--- config.mk ---
export PLATFORM = asap7
export DESIGN_NAME = display_7seg_scan
export DESIGN_NICKNAME = d
export VERILOG_FILES = /design/src/rtl/display_pkg.sv /design/src/rtl/seg7_encode.sv /design/src/rtl/display_7seg_scan.sv
export SDC_FILE = /design/constraint.sdc
export NUM_CORES = 1
export LEC_CHECK = 0
export ABC_CLOCK_PERIOD_IN_PS = 1265
export BUFFER_PORTS_ARGS = -buffer_cell BUFx2_ASAP7_75t_R
export CAP_MARGIN = 20
export CELL_PAD_IN_SITES_DETAIL_PLACEMENT = 0
export CELL_PAD_IN_SITES_GLOBAL_PLACEMENT = 1
export CORE_MARGIN = 2
export CORE_UTILIZATION = 51
export CORNER = WC
export DETAILED_ROUTE_END_ITERATION = 12
export PLACE_DENSITY_LB_ADDON = 0.1
export SKIP_LAST_GASP = 1
export SLEW_MARGIN = 20
export SYNTH_ARGS = -nofsm -noshare
export SYNTH_HDL_FRONTEND = slang
export SYNTH_SLANG_ARGS = --single-unit
--- constraint.sdc ---
# times in ps, capacitances in fF
create_clock -name clock -period 1265 [get_ports clock]
set_input_delay 253 -clock clock [delete_from_list [all_inputs] [get_ports clock]]
set_output_delay 253 -clock clock [all_outputs]
set_load 0.5 [all_outputs]
--- src/rtl/display_pkg.sv ---
// Shared constants for the multiplexed seven-segment driver.
// Segment patterns are active-low {g,f,e,d,c,b,a}.
package display_pkg;

  typedef logic [6:0] seg_t;

  // Pin polarity of the display board (common-anode, active-low drive)
  localparam logic AN_ON  = 1'b0;
  localparam logic AN_OFF = 1'b1;
  localparam logic DP_ON  = 1'b0;
  localparam logic DP_OFF = 1'b1;

  localparam seg_t SEG_0    = 7'b1000000;
  localparam seg_t SEG_1    = 7'b1111001;
  localparam seg_t SEG_2    = 7'b0100100;
  localparam seg_t SEG_3    = 7'b0110000;
  localparam seg_t SEG_4    = 7'b0011001;
  localparam seg_t SEG_5    = 7'b0010010;
  localparam seg_t SEG_6    = 7'b0000010;
  localparam seg_t SEG_7    = 7'b1111000;
  localparam seg_t SEG_8    = 7'b0000000;
  localparam seg_t SEG_9    = 7'b0010000;
  localparam seg_t SEG_A    = 7'b0001000;
  localparam seg_t SEG_B    = 7'b0000011;
  localparam seg_t SEG_C    = 7'b1000110;
  localparam seg_t SEG_D    = 7'b0100001;
  localparam seg_t SEG_E    = 7'b0000110;
  localparam seg_t SEG_F    = 7'b0001110;
  localparam seg_t SEG_DASH = 7'b0111111;
  localparam seg_t SEG_OFF  = 7'b1111111;

  function automatic seg_t hex_to_seg(input logic [3:0] nib);
    seg_t s;
    case (nib)
      4'h0:    s = SEG_0;
      4'h1:    s = SEG_1;
      4'h2:    s = SEG_2;
      4'h3:    s = SEG_3;
      4'h4:    s = SEG_4;
      4'h5:    s = SEG_5;
      4'h6:    s = SEG_6;
      4'h7:    s = SEG_7;
      4'h8:    s = SEG_8;
      4'h9:    s = SEG_9;
      4'hA:    s = SEG_A;
      4'hB:    s = SEG_B;
      4'hC:    s = SEG_C;
      4'hD:    s = SEG_D;
      4'hE:    s = SEG_E;
      default: s = SEG_F;
    endcase
    return s;
  endfunction

endpackage

--- src/rtl/seg7_encode.sv ---
// Nibble to active-low segment pattern; decimal mode shows a dash for 10-15.
module seg7_encode
  import display_pkg::*;
(
  input  logic [3:0] nibble,
  input  logic       hex_mode,
  output seg_t       seg
);

  always_comb begin
    seg = hex_to_seg(nibble);
    if (!hex_mode && (nibble > 4'd9)) begin
      seg = SEG_DASH;
    end
  end

endmodule

--- src/rtl/display_7seg_scan.sv ---
// N-digit multiplexed common-anode seven-segment driver with refresh prescaler,
// leading-zero blanking, per-digit decimal points and a blank cycle at each digit switch.
module display_7seg_scan
  import display_pkg::*;
#(
  parameter int N_DIGITS    = 4,
  parameter int REFRESH_DIV = 50000
) (
  input  logic                  clock,
  input  logic                  reset,
  input  logic                  load,
  input  logic [4*N_DIGITS-1:0] value,
  input  logic [N_DIGITS-1:0]   dp_in,
  input  logic                  hex_mode,
  input  logic                  blank_lz,
  output logic [6:0]            seg,
  output logic                  dp,
  output logic [N_DIGITS-1:0]   an
);

  localparam int IDX_W  = (N_DIGITS > 1) ? $clog2(N_DIGITS) : 1;
  localparam int PRES_W = $clog2(REFRESH_DIV);
  localparam logic [PRES_W-1:0] PRES_MAX = PRES_W'(REFRESH_DIV - 1);
  localparam logic [IDX_W-1:0]  IDX_MAX  = IDX_W'(N_DIGITS - 1);

  logic [4*N_DIGITS-1:0] value_q;
  logic [N_DIGITS-1:0]   dp_q;
  logic [PRES_W-1:0]     pres;
  logic [IDX_W-1:0]      idx;

  logic                  tick;
  logic [3:0]            nibble_arr [N_DIGITS];
  logic [N_DIGITS-1:0]   lz_blank;
  logic [N_DIGITS-1:0]   an_drive;
  logic [3:0]            cur_nibble;
  seg_t                  enc_seg;

  assign tick = (pres == PRES_MAX);

  genvar gi;
  generate
    for (gi = 0; gi < N_DIGITS; gi++) begin : g_digit
      assign nibble_arr[gi] = value_q[4*gi +: 4];
      assign an_drive[gi]   = (idx == IDX_W'(gi)) ? AN_ON : AN_OFF;
      // A digit is a leading zero when it and every more significant nibble are zero
      if (gi == 0) begin : g_lsd
        assign lz_blank[gi] = 1'b0;
      end else begin : g_upper
        assign lz_blank[gi] = (value_q[4*N_DIGITS-1:4*gi] == '0);
      end
    end
  endgenerate

  assign cur_nibble = nibble_arr[idx];

  seg7_encode u_encode (
    .nibble   (cur_nibble),
    .hex_mode (hex_mode),
    .seg      (enc_seg)
  );

  // The tick edge itself loads the all-off pattern, so the cycle after every
  // wrap is dark and the next digit appears one cycle later with settled data.
  always_ff @(posedge clock or posedge reset) begin
    if (reset) begin
      value_q <= '0;
      dp_q    <= '0;
      pres    <= '0;
      idx     <= '0;
      seg     <= SEG_OFF;
      dp      <= DP_OFF;
      an      <= '1;
    end else begin
      if (load) begin
        value_q <= value;
        dp_q    <= dp_in;
      end
      if (tick) begin
        pres <= '0;
        idx  <= (idx == IDX_MAX) ? '0 : idx + 1'b1;
        seg  <= SEG_OFF;
        dp   <= DP_OFF;
        an   <= '1;
      end else begin
        pres <= pres + 1'b1;
        seg  <= (blank_lz && lz_blank[idx]) ? SEG_OFF : enc_seg;
        dp   <= dp_q[idx] ? DP_ON : DP_OFF;
        an   <= an_drive;
      end
    end
  end

endmodule
== Word-level counts from Yosys, hierarchy flattened ==
Memory sizes are Yosys's and may differ from the RTL's.
Index checks and enable logic that the tools add are counted.

* Add/sub/neg operators: 2
* Multiply operators: 0
* Div/mod/pow operators: 0
* Magnitude comparators: 3
* Equality and inequality tests: 4
* Shift-type cells: 0
* Multiplexer cells: 19
* Bitwise logic cells: 1
* Reductions and logical operators: 7

{| class="wikitable"
|+ Operators with widths
! operator !! number
|-
| $mux 7 || 3
|-
| $add 16x1->16 const B || 1
|-
| $eq 16x16->1 const B || 1
|-
| $mux 16 || 1
|-
| $logic_not 12->1 || 1
|-
| $mux 4 || 3
|-
| $bmux 4 s2 || 1
|-
| $logic_not 8->1 || 1
|-
| $mux 1 || 8
|-
| $bmux 1 s2 || 2
|-
| $eq 2x2->1 const B || 2
|-
| $gt 4x4->1 const B || 1
|-
| $logic_not 4->1 || 1
|-
| $ge 3x3->1 const B || 1
|-
| $lt 2x3->1 const B || 1
|-
| $not 2->3 || 1
|-
| $add 2x1->2 const B || 1
|-
| $eq 2x1->1 const B || 1
|-
| $logic_and 1x1->1 || 2
|-
| $logic_not 2->1 || 1
|-
| $mux 2 || 1
|-
| $logic_not 1->1 || 1
|}

* Flip-flop bits (word level): 50
* Latch bits: 0
* Bits in writable memories: 0
* Bits in read-only memories: 112
* Logic and storage cells: 44
* Memories kept: 1

{| class="wikitable"
|+ Memory list
! name !! depth !! width !! rd ports !! clocked after memory_dff !! write ports !! line !! source
|-
| (name not given) || 16 || 7 || 1 || 0 || 0 || display_pkg.sv:34 || <nowiki>case (nib)</nowiki>
|}

== Logic depth before layout (Yosys ltp) ==
Gate-level depths: netlist of run 1.

* Depth after elaboration: 9
* Gate-level depth with buffers: 9
* Depth with buffers taken out: 6

== Cells and area by module ==
Synthesis of run 1 repeated with hierarchy kept, for this count alone.

* Cell total of the unflattened synthesis: 263
* Area, all modules: 38.987 um^2

{| class="wikitable"
|+ By module, submodules not included
! module !! times used !! cells each !! area each (um^2) !! seq. area each (um^2)
|-
| display_7seg_scan || 1 || 217 || 34.380 || 18.954
|-
| seg7_encode || 1 || 46 || 4.607 || 0.000
|}

== Least setup slack after synthesis of run 1 ==
No wires, ideal clock.

* Kind: register to register
* Start: register pres[0]
* End: register pres[14]
* Library setup time: 34.0 ps
* Data arrival time: 478.7 ps
* Required time: 1231.0 ps
* Slack: 752.2 ps
* Stages on the path, launching flop included: 7
* Path buffers: 0
* Cells stage by stage: DFFASRHQNx1 -> OR4x1 -> OR4x1 -> OR3x1 -> OR4x1 -> XOR2x2 -> AND2x2

* Word-level cells in the longest chain between the ends: 2
* Elaborated cells between the ends (all ways): 3
* Classes of those cells: add/sub: 1; eq/ne: 1; mux: 1

{| class="wikitable"
|+ RTL lines
! element !! line !! source
|-
| start: declaration || display_7seg_scan.sv:28 || <nowiki>logic [PRES_W-1:0] pres;</nowiki>
|-
| start signal: assignment || display_7seg_scan.sv:85 || <nowiki>pres <= pres + 1'b1;</nowiki>
|-
| $add 16x1->16 or $eq 16x16->1 (tied branches) || display_7seg_scan.sv:85, display_7seg_scan.sv:38 ||
|-
| $mux 16 * || display_7seg_scan.sv:78 || <nowiki>if (tick) begin</nowiki>
|}

Mark *: on every way between the ends. The rest lies on a longest branch, timed or not.
A chain may end at the register's enable or synchronous reset.

== Worst setup path after layout of run 1 ==
* Start: register idx[0]
* End: register seg[3]

* Word-level cells in the longest chain between the ends: 9
* Elaborated cells between the ends (all ways): 13
* Classes of those cells: order compare: 1; mux: 8; bitwise: 1; reduce/logical: 2; memory: 1

{| class="wikitable"
|+ RTL lines
! element !! line !! source
|-
| start: declaration || display_7seg_scan.sv:29 || <nowiki>logic [IDX_W-1:0] idx;</nowiki>
|-
| start signal: assignment || display_7seg_scan.sv:80 || <nowiki>idx <= (idx == IDX_MAX) ? '0 : idx + 1'b1;</nowiki>
|-
| $not 2->3 (implied by the code) || display_7seg_scan.sv:54 || <nowiki>assign cur_nibble = nibble_arr[idx];</nowiki>
|-
| $bmux 4 s2 || display_7seg_scan.sv:54 ||
|-
| $mux 4 (implied by the code) (2 in series) || display_7seg_scan.sv:54 ||
|-
| $gt 4x4->1 || seg7_encode.sv:12 || <nowiki>if (!hex_mode && (nibble > 4'd9)) begin</nowiki>
|-
| $logic_and 1x1->1 || seg7_encode.sv:12 ||
|-
| $mux 7 || seg7_encode.sv:12 ||
|-
| $mux 7 * || display_7seg_scan.sv:86 || <nowiki>seg <= (blank_lz && lz_blank[idx]) ? SEG_OFF : enc_seg;</nowiki>
|-
| $mux 7 * || display_7seg_scan.sv:78 ||
|-
| end signal: assignment || display_7seg_scan.sv:86 ||
|-
| end: declaration || display_7seg_scan.sv:16 || <nowiki>output logic [6:0] seg,</nowiki>
|}

Mark *: on every way between the ends. The rest lies on a longest branch, timed or not. The select of a mux whose other input is x is not followed.

==> results.md, run 1 <==
* Drt total wl at 606 µm
* Minimum clock period at between 500 and 600 ps
* Post-route cell area at 44.2 µm²
* Fill count at 416
* M4 WL at 70 µm
* Worst Path Max Fanout at 21
* 1st-iter DRT viols at 80
* Die Ht at 12.5 µm
* Worst Skew at 11.0 ps
* Worst hold slack at 91.1 ps
* FF+latch area at 19.0 µm²
* M2 WL at 227 µm
* Wire per inst at 1.53 µm
* Crit end category: register
* WHS Path Cells at 0
* Row count at 30
* Post-CTS Hold Buffers at 0
* CTS resizes at 0
* Most used cell, CP: OA211x2
* Hold crit path type: reg2reg
* Drt pass-1 iters at 2
* H-tree levels at 2
* Hold path endpoint: pres[0]
* Slew Viols, Final at 0
* Crit path arrival time at 631 ps
* Fin Setup TNS at 0 ps
* Outcome: completed
* Clock tree buffer depth at 2
* Avg Synthesized Cell Area at 0.149 µm²
* Vias in the first global route at roughly 2100
* Worst Tran Pin Value at 166 ps
* Clock-pin slew on the worst setup and hold paths at 66 ps
* Slew margin rel. at between 40% and 50%
* Root Buffer: BUFx2
* Hold_sp: pres[0]
* Final Cycle Share at 43.5%
* Yosys top cell area share at 51.4%
* LEAKAGE at 411 nW
* P_int at 0.0420 mW
* Max rail drop VDD at 461 µV
* Area of the multi-input gates at 15.8 µm²
* CP Class: reg2reg
* Synth cell count leaders: DFFASRHQNx1, NAND2x1, INVx1, OA21x2, OA211x2
* Max-cap violations at 0
* Area of placed instances at 42.9 µm²
* Largest net degree at the start of global routing at between 40 and 50
* Synth Instances at 247
* Leading post-synthesis cells by cell area: DFFASRHQNx1, NAND2x1, OA21x2
* Worst EP required at around 1300 ps
* Vias per cell at 6.04
* Final global-route overflow total at 0
* First-pass GRT wire length at between 900 and 1000 µm
* Crit path max-delay family: compound AO/OA/AOI/OAI gates
* Worst path max stage delay at 125 ps
* Initial core utilization at 54.1%
* PortBufs at 36
* Routed via count at 2387
* Post-CTS Setup Inserts at 0
* Gr usage total at 4.86%
* Max Fclk at 1820 MHz
* Count leader, synth: DFFASRHQNx1
* Clk sinks at 50
* PwrDens at 1370 nW/µm²
* Synthesized flop and latch total at 50
* Synth warn at 1
* Area of the die at around 160 µm²
* Synth Flop Type: DFFASRHQNx1
* Area Overhead vs Synth at 19.9%
* Final #Nets at 360
* Finished Core Util at 64.8%
* CORE AREA at 68.2 µm²
* Area leader, netlist: DFFASRHQNx1
* Residual DRC at 0
* Synth Cell Area at 36.9 µm²
* Fraction of registers with async set/reset at 100%
* CP Launch Type: register
* GPL Wtd Cong at 0.568
* Crit path cell chain: BUFx2 -> NAND2x1 -> OA211x2 -> AO21x1 -> OA211x2 -> AO22x1 -> OR3x1
* Io pins at 37
* Distinct cells, synth at 22
* RSZ-0062 raised after global routing: no
* Clk Latency, worst-skew pair at 85 ps
* Hold Fails Final Rpt at 0
* Worst r2r src: idx[0]
* Reg2Reg Capture Point: seg[3]
* Layout cell share with drive strength beyond 1 at 34.0%
* P_sw at 0.0183 mW
* Flop pwr share at 52.1%
* Setup violations, final at 0
* CP max stage cell: DFFASRHQNx1
* Clk pwr share at 26.9%
* Ant diodes at 0
* Combinational power share at 21.1%
* Die W at 12.5 µm
* Register area share after synthesis at 51.4%
* Final HPWL DP at approximately 470 µm
* Sw Ratio at 30.1%
* Worst R2R Setup Slack at 714 ps
* Reg2reg path depth at 7
* M3 Wirelength at 286 µm
* CTS tree: done
* Cts bufs inserted at 5
* Buf/Inv on CP at 1
* Routed Antenna Nets at 0
## state kept, by name, indices dropped and copies added, names as in the netlist
name and count:
pres 16, dp 1, seg 7, an 4, value_q 16, dp_q 4, idx 2
## kinds of logic after synthesis
kind of cell | share of synthesized area, %
AO/OA/AOI/OAI | 15.1
XOR/XNOR | 4.78
buffers and inverters | 5.65
flip-flops | 51.4
other | 0.119
AND/OR/NAND/NOR | 23.0
## per-layer routing
layer / track usage [%] / vias up / share of wire [%]
M1: - / 938 / -
M2: 10.3 / 1322 / 37
M3: 9.15 / 105 / 47
M4: 2.93 / 22 / 12
M5: 1.59 / 0 / 3.5
M6: 0 / 0 / 0
M7: 0 / - / 0
## through the flow
stage,cells,setup slack (ps),power (mW)
final,395,714,0.0607
after global routing,395,697,0.0629
after CTS,391,717,0.0605
after detailed placement,384,731,0.0448
after global placement,384,733,0.0446
after floorplan,296,674,0.0419
## cell usage in the layout, fill, tap and decap left out
master       instances
OA21x2              23
DFFASRHQNx1         50
NOR2x1               8
BUFx2               43
XOR2x2               8
NOR3x1               2
BUFx10               3
AND4x1               2
NAND2x1             36
AO21x1               5
AND2x2               7
OR3x1               11
BUFx8                1
AO22x1               1
INVx1               29
TIEHIx1             50
AND5x1               2
XNOR2x2              3
BUFx6f               1
INVx3                1
OR4x1                7
AND3x1               8
OR2x2               10
OA211x2             12
AO221x1              3
OAI21x1              7
INVx2                2
## power by group through the flow
| stage | logic (mW) | clock network (mW) | registers, mW |
|---|---|---|---|
| floorplan | 0.00957 | 0 | 0.0323 |
| global placement | 0.0122 | 0 | 0.0325 |
| detailed placement | 0.0123 | 0 | 0.0325 |
| CTS | 0.0123 | 0.0166 | 0.0316 |
| global route | 0.0136 | 0.0176 | 0.0317 |
| finish | 0.0128 | 0.0163 | 0.0316 |
## worst max-delay path by stage
stage	startpoint	to	slack, ps	cells past startpoint
after CTS	idx[0]	seg[3]	717	7
after floorplan	reset	an[0]	674	1
after detailed placement	idx[1]	seg[3]	731	6
after global placement	idx[1]	seg[3]	733	6
after global routing	idx[1]	seg[3]	697	6
final	idx[0]	seg[3]	714	7
## area by class of cell
type | count | share of cell area [%]
Sequential cell | 50 | 42.9
Multi-Input combinational cell | 155 | 35.7
Timing Repair Buffer | 42 | 7.98
Tie cell | 50 | 4.95
Tap cell | 60 | 3.96
Inverter | 31 | 3.13
Clock buffer | 6 | 1.22
Clock inverter | 1 | 0.165
Power figures use the tool's default switching activity.
==> inputs of run 2 (changes only) <==
Settings changed: ABC_AREA set to 1, ABC_CLOCK_PERIOD_IN_PS 1265 to 530, CORE_UTILIZATION 51 to 47.
Clock period 1265 ps to 530 ps, I/O delays scaled along.
==> run 2 against run 1 <==
Against the previous run: clock power rose to 2.7 times the previous value; via count grew 9.9%; first-iteration DRC count unchanged; cell count grew 19%; sequential cell count did not move; global-route usage about the same; clock skew is 0.39 ps higher; highest routed layer unchanged.
==> results.md, run 2 <==
* Outcome: completed
* Minimum clock period at 493 ps (-57.7 ps)
* Post-route cell area at 50.4 µm² (+14%)
* Clk sinks at 50 (unchanged)
* Final #Nets at 426 (+18%)
* CTS resizes at 0 (unchanged)
* Io pins at 37 (unchanged)
* Setup violations, final at 0 (unchanged)
* Final HPWL DP at 553 µm (+19%)
* Vias per cell at 5.58 (-7.6%)
* Post-CTS Hold Buffers at 0 (unchanged)
* Worst Skew at 11.4 ps (+0.394 ps)
* CORE AREA at 86.8 µm² (+27%)
* M2 WL at 284 µm (+25%)
* Area of placed instances at 49.1 µm² (+15%)
* Synthesized flop and latch total at 50 (unchanged)
* Crit end category: register
* Post-CTS Setup Inserts at 0 (unchanged)
* Clock tree buffer depth at 2 (unchanged)
* Total power at 0.151 mW (+150%)
* Area of the die at 183 µm² (+17%)
* Cts bufs inserted at 5 (unchanged)
* Gr usage total at 4.88% (+0.014 points)
* Leading post-synthesis cells by cell area: DFFASRHQNx1, NOR2x1, AO21x1
* Clk Latency, worst-skew pair at 91 ps (+6 ps)
* CP max stage cell: DFFASRHQNx1
* H-tree levels at 2 (unchanged)
* Worst Path Max Fanout at 10 (-52%)
* Vias in the first global route at 2517 (+17%)
* Slew Viols, Final at 0 (unchanged)
* Hold crit path type: in2reg
* RSZ-0062 raised after global routing: no
* Worst path max stage delay at 131 ps (+5 ps)
* Row count at 34 (+13%)
* Crit path max-delay family: simple AND/OR/NAND/NOR gates
* Drt total wl at 677 µm (+12%)
* Commonest non-fill, non-tap cells in the layout: NOR2x1, DFFASRHQNx1, TIEHIx1, BUFx2, INVx1
* Drt pass-1 iters at 3 (+1)
* Area leader, netlist: DFFASRHQNx1
* Max rail drop VDD at 1280 µV (+180%)
* Slew margin rel. at 33.9% (-14 points)
* M4 WL at 51 µm (-27%)
* Root Buffer: BUFx2
* Routed Antenna Nets at 0 (unchanged)
* CTS tree: done
* Die W at 13.5 µm (+8.2%)
* Largest family of logic cells by synthesized area: simple AND/OR/NAND/NOR gates
* Most used cell, CP: OAI21x1
* Avg Synthesized Cell Area at 0.139 µm² (-6.8%)
* Buf/Inv on CP at 2 (+1)
* Compound-Gate Fraction of Synth Area at 15.6% (+0.49 points)
* Max Fclk at 2030 MHz (+12%)
* Synth Flop Type: DFFASRHQNx1
* Final Cycle Share at 93.0% (+50 points)
* Xor/xnor share of the synthesized area at 3.38% (-1.4 points)
* CP Launch Type: register
* Most common cell after layout, fill and taps aside: NOR2x1
* Fraction of registers with async set/reset at 100% (unchanged)
* PwrDens at 3010 nW/µm² (+120%)
* Yosys top cell area share at 44.4% (-7.0 points)
* Fin Setup TNS at 0 ps (unchanged)
* Simple-gate area share of the yosys netlist at 29.3% (+6.3 points)
* Synth Instances at 307 (+24%)
* Adder-cell share of the synthesized area at 0% (unchanged)
* M3 Wirelength at 321 µm (+12%)
* Worst EP required at 591 ps (-754 ps)
* Hold Fails Final Rpt at 0 (unchanged)
* First-pass GRT wire length at 1180 µm (+18%)
* Largest net degree at the start of global routing at 41 (unchanged)
* Synth warn at 1 (unchanged)
* Area Overhead vs Synth at 17.9%
* Register area share after synthesis at 44.4% (-7.0 points)
* Wire per inst at 1.44 µm (-6.1%)
* Crit path cell chain: BUFx2 -> NOR2x1 -> OAI21x1 -> NAND2x1 -> INVx1 -> OAI21x1 -> NAND3x1 -> NAND3x2
* Distinct cells, synth at 27 (+23%)
* Synth cell count leaders: NOR2x1, DFFASRHQNx1, INVx1, AO21x1, NAND2x1
* Initial core utilization at 49.3% (-4.8 points)
* Synth Cell Area at 42.7 µm² (+16%)
* 1st-iter DRT viols at 80 (unchanged)
* Final global-route overflow total at 0 (unchanged)
* CP Class: reg2reg
* Ant diodes at 0 (unchanged)
* Highest metal used: M5
* Layout cell share with drive strength beyond 1 at 23.1% (-11 points)
* GPL Wtd Cong at 0.547 (-3.6%)
* Residual DRC at 0 (unchanged)
* Max-cap violations at 0 (unchanged)
* Crit path arrival time at 554 ps (-77 ps)
* LEAKAGE at 470 nW (+14%)
* Count leader, synth: NOR2x1
* Routed via count at 2624 (+9.9%)
* Top Registers: pres: 16 flops, value_q: 16 flops, seg: 7 flops
* Clock-pin slew on the worst setup and hold paths at 81 ps (+14 ps)
* PortBufs at 36 (unchanged)
* Worst Tran Pin Value at 211 ps (+45.9 ps)
* Die Ht at 13.5 µm (+8.2%)
==> run 2: cell families (layout without fill, tap and decap cells) <==
group,count (synthesis),count (layout)
and+or+nand+nor,129,129
AOI/OAI and AO/OA,64,64
buffers and inverters,54,100
DFF,50,50
xor gates and xnor gates,9,9
other,1,50
==> run 2: area by class of cell <==
class                           count  area (µm²)
Fill cell                         519        36.4
Multi-Input combinational cell    202        20.6
Sequential cell                    50        19.0
Timing Repair Buffer               45        3.48
Inverter                           47        2.22
Tie cell                           50        2.19
Tap cell                           68        1.98
Clock inverter                      3       0.554
Clock buffer                        5       0.365
==> run 2: worst reg2reg max path: stages (launching register included) <==
cell,delay (ps)
DFFASRHQNx1,131
BUFx2,70
NOR2x1,28
OAI21x1,20
NAND2x1,65
INVx1,52
OAI21x1,40
NAND3x1,30
NAND3x2,30
==> run 2: final timing paths <==
| check | startpoint | to | slack (ps) | cells past startpoint |
|---|---|---|---|---|
| worst max register to register | idx[0] | seg[3] | 37 | 8 |
| worst max-delay path | idx[0] | seg[3] | 37 | 8 |
| max in group asynchronous | reset | idx[1] | 321 | 3 |
| worst min register to register | pres[0] | pres[0] | 79 | 0 |
| min in group asynchronous | reset | pres[2] | 51 | 2 |
| worst min-delay path | value[7] | value_q[7] | 26 | 2 |
==> run 2: stage by stage <==
| stage | instances | setup slack [ps] | hold slack (ps) | util (%) |
|---|---|---|---|---|
| final | 470 | 36.9 | 26.0 | 58.1 |
| after global routing | 470 | 21.4 | 17.1 | 58.1 |
| after CTS | 468 | 40.2 | 24.3 | 57.7 |
| after detailed placement | 460 | 53.7 | 83.2 | 56.6 |
| after global placement | 460 | 60.8 | 81.9 | 56.6 |
| after floorplan | 356 | 86.2 | 79.3 | - |
==> run 2: routing by layer <==
layer / global-route usage, % / vias up
M1: - / 1091
M2: 11.0 / 1423
M3: 9.38 / 90
M4: 2.18 / 20
M5: 1.32 / 0
M6: 0 / 0
M7: 0 / -
==> run 2: where the power goes <==
part,switching (mW),internal [mW],leakage [nW]
sequential,0.00405,0.0698,115
combinational,0.0187,0.0151,344
clock,0.0318,0.0116,10.9
==> inputs of run 3 (changes only) <==
Settings changed: ABC_AREA 1 to unset, GPL_ROUTABILITY_DRIVEN set to 1.
==> run 3 against run 2 <==
Against the previous run: count of clock-buffer cells in the layout is 1 higher; clock skew is 1.8 ps lower; fmax is 3.2% lower; cell count is 13% lower; worst setup slack worse by 16 ps; critical path depth is 2 lower; combinational power is 11% lower; routed wire length is 11% lower; sequential cell count stayed put; cell area is 10% lower; utilization is 1.6 points higher.
==> results.md, run 3 (synthesis results as in run 1) <==
* Largest net degree at the start of global routing at 41 (unchanged)
* Setup violations, final at 0 (unchanged)
* Worst Tran Pin Value at 126 ps (-85.8 ps)
* Combinational power share at 20.4% (-2.1 points)
* Worst r2r src: pres[2]
* Area of the die at 165 µm² (-9.7%)
* Drt pass-1 iters at 3 (unchanged)
* Crit path cell chain: OR4x1 -> OR4x1 -> OR3x1 -> OR4x1 -> XOR2x2 -> AND2x2
* LEAKAGE at 436 nW (-7.2%)
* Vias per cell at 5.80 (+3.9%)
* Area of placed instances at 43.6 µm² (-11%)
* Post-CTS Setup Inserts at 0 (unchanged)
* Slew margin rel. at 60.7% (+27 points)
* CP Launch Type: register
* Max rail drop VDD at 1100 µV (-14%)
* P_int at 0.102 mW (+5.6%)
* CORE AREA at 76.0 µm² (-12%)
* Clk Latency, worst-skew pair at 86 ps (-5 ps)
* Fin cells at 409 (-13%)
* CP Capture Point: pres[14]
* Area Overhead vs Synth at 22.9%
* Hold Fails Final Rpt at 0 (unchanged)
* Post-route cell area at 45.3 µm² (-10%)
* Outcome: completed
* RSZ-0062 raised after global routing: no
* Slew Viols, Final at 0 (unchanged)
* Io pins at 37 (unchanged)
* Flop pwr share at 50.6% (+1.8 points)
* First-pass GRT wire length at 1020 µm (-14%)
* CTS tree: done
* Final Cycle Share at 96.2% (+3.1 points)
* Clk sinks at 50 (unchanged)
* Worst path max stage delay at 120 ps (-11 ps)
* Most used cell, CP: OR4x1
* CTS resizes at 0 (unchanged)
* Final #Nets at 369 (-13%)
* Dpl ws at 26.0 ps (-27.6 ps)
* Worst hold slack at 15.1 ps (-10.9 ps)
* Crit path arrival time at 579 ps (+24 ps)
* Final HPWL DP at 476 µm (-14%)
* Clock-pin slew on the worst setup and hold paths at 70 ps (-11 ps)
* Worst EP required at 599 ps (+8 ps)
* Fin Setup TNS at 0 ps (unchanged)
* Residual DRC at 0 (unchanged)
* Start point of the critical path: pres[2]
* Max Fclk at 1960 MHz (-3.2%)
* Minimum clock period at 510 ps (+16.5 ps)
* Clock tree buffer depth at 2 (unchanged)
* PwrDens at 3280 nW/µm² (+9.1%)
* Row count at 32 (-5.9%)
* Die Ht at 12.9 µm (-5.0%)
* 1st-iter DRT viols at 39 (-51%)
* Commonest non-fill, non-tap cells in the layout: DFFASRHQNx1, TIEHIx1, BUFx2, NAND2x1, INVx1
* Drt total wl at 600 µm (-11%)
* CP max stage cell: DFFASRHQNx1
* Final global-route overflow total at 0 (unchanged)
* Final WS setup at 20.4 ps (-16.5 ps)
* Root Buffer: BUFx2
* Ant diodes at 0 (unchanged)
* Gr usage total at 4.61% (-0.26 points)
* Layout cell share with drive strength beyond 1 at 35.9% (+13 points)
* Clk pwr share at 29.0% (+0.4 points)
* Placed insts at 395 (-14%)
* GPL Wtd Cong at 0.547 (unchanged)
* H-tree levels at 2 (unchanged)
* Worst Path Max Fanout at 4 (-6)
* Hold crit path type: in2async
* Cts bufs inserted at 5 (unchanged)
* Crit end category: register
* Routed via count at 2372 (-9.6%)
* Worst R2R Setup Slack at 20 ps (-16 ps)
* Post-CTS Hold Buffers at 0 (unchanged)
* CP Class: reg2reg
* Top Registers: pres: 16 flops, value_q: 16 flops, seg: 7 flops
* Initial core utilization at 48.5% (-0.76 points)
* Die W at 12.9 µm (-5.0%)
* PortBufs at 36 (unchanged)
* Sw Ratio at 31.2% (-4.8 points)
* Vias in the first global route at 2206 (-12%)
* Worst Skew at 9.60 ps (-1.77 ps)
* P_sw at 0.0464 mW (-15%)
* Routed Antenna Nets at 0 (unchanged)
* Wire per inst at 1.47 µm (+1.8%)
* Reg2reg path depth at 6 (-2)
* Reg2Reg Capture Point: pres[14]
* Max-cap violations at 0 (unchanged)
[run 3: cell types whose count changed in the layout (fill, tap and decap cells not counted), moves of 9 or more]
cell / delta
AO21x1: -22
AOI21x1: -12
INVx1: -15
NAND2x1: +9
NOR2x1: -52
OA211x2: +12
OA21x2: +19
OAI21x1: -12
OR2x2: +10
[run 3: power groups by stage]
stage	sequential [mW]	clock, mW	combinational (mW)
6_report	0.0752	0.0431	0.0304
3_3_place_gp	0.0775	0	0.0291
3_5_place_dp	0.0775	0	0.0293
5_1_grt	0.0757	0.0466	0.0324
4_1_cts	0.0754	0.0443	0.0293
2_1_floorplan	0.0769	0	0.0225
[run 3: worst min-delay path by stage]
stage                    from           to  slack [ps]  cells after the start
floorplan             pres[0]      pres[0]          87                      0
global placement      dp_q[3]      dp_q[3]         101                      2
detailed placement    dp_q[3]      dp_q[3]         102                      2
CTS                 value[10]  value_q[10]          35                      2
global route            reset       seg[6]           6                      2
finish                  reset       seg[6]          15                      2
[run 3: layout make-up]
type	count	area, µm²
inverter	31	1.39
multi-input combinational	155	15.8
sequential	50	19.0
fill	449	30.7
tap	64	1.87
timing repair buffer	51	4.40
clock inverter	2	0.204
clock buffer	6	0.539
tie	50	2.19
[run 3: worst max-delay path: cells and delay by family (launching register included)]
kind,cells,cell delay (ps)
flops,1,120
xor+xnor,1,57
simple gates,5,316
[run 3: metal layers]
| metal | routed length (µm) | global-route usage (%) | part of all wire [%] |
|---|---|---|---|
| M2 | 237 | 9.82 | 40 |
| M7 | 0 | 0 | 0 |
| M3 | 287 | 8.87 | 48 |
| M4 | 56 | 2.45 | 9.3 |
| M6 | 0 | 0 | 0 |
| M5 | 18 | 1.48 | 3.0 |
[run 3: stage by stage]
stage / utilization [%] / power [mW]
6_report: 59.6 / 0.149
5_1_grt: 59.6 / 0.155
2_1_floorplan: - / 0.0994
4_1_cts: 58.3 / 0.149
3_3_place_gp: 57.3 / 0.107
3_5_place_dp: 57.3 / 0.107
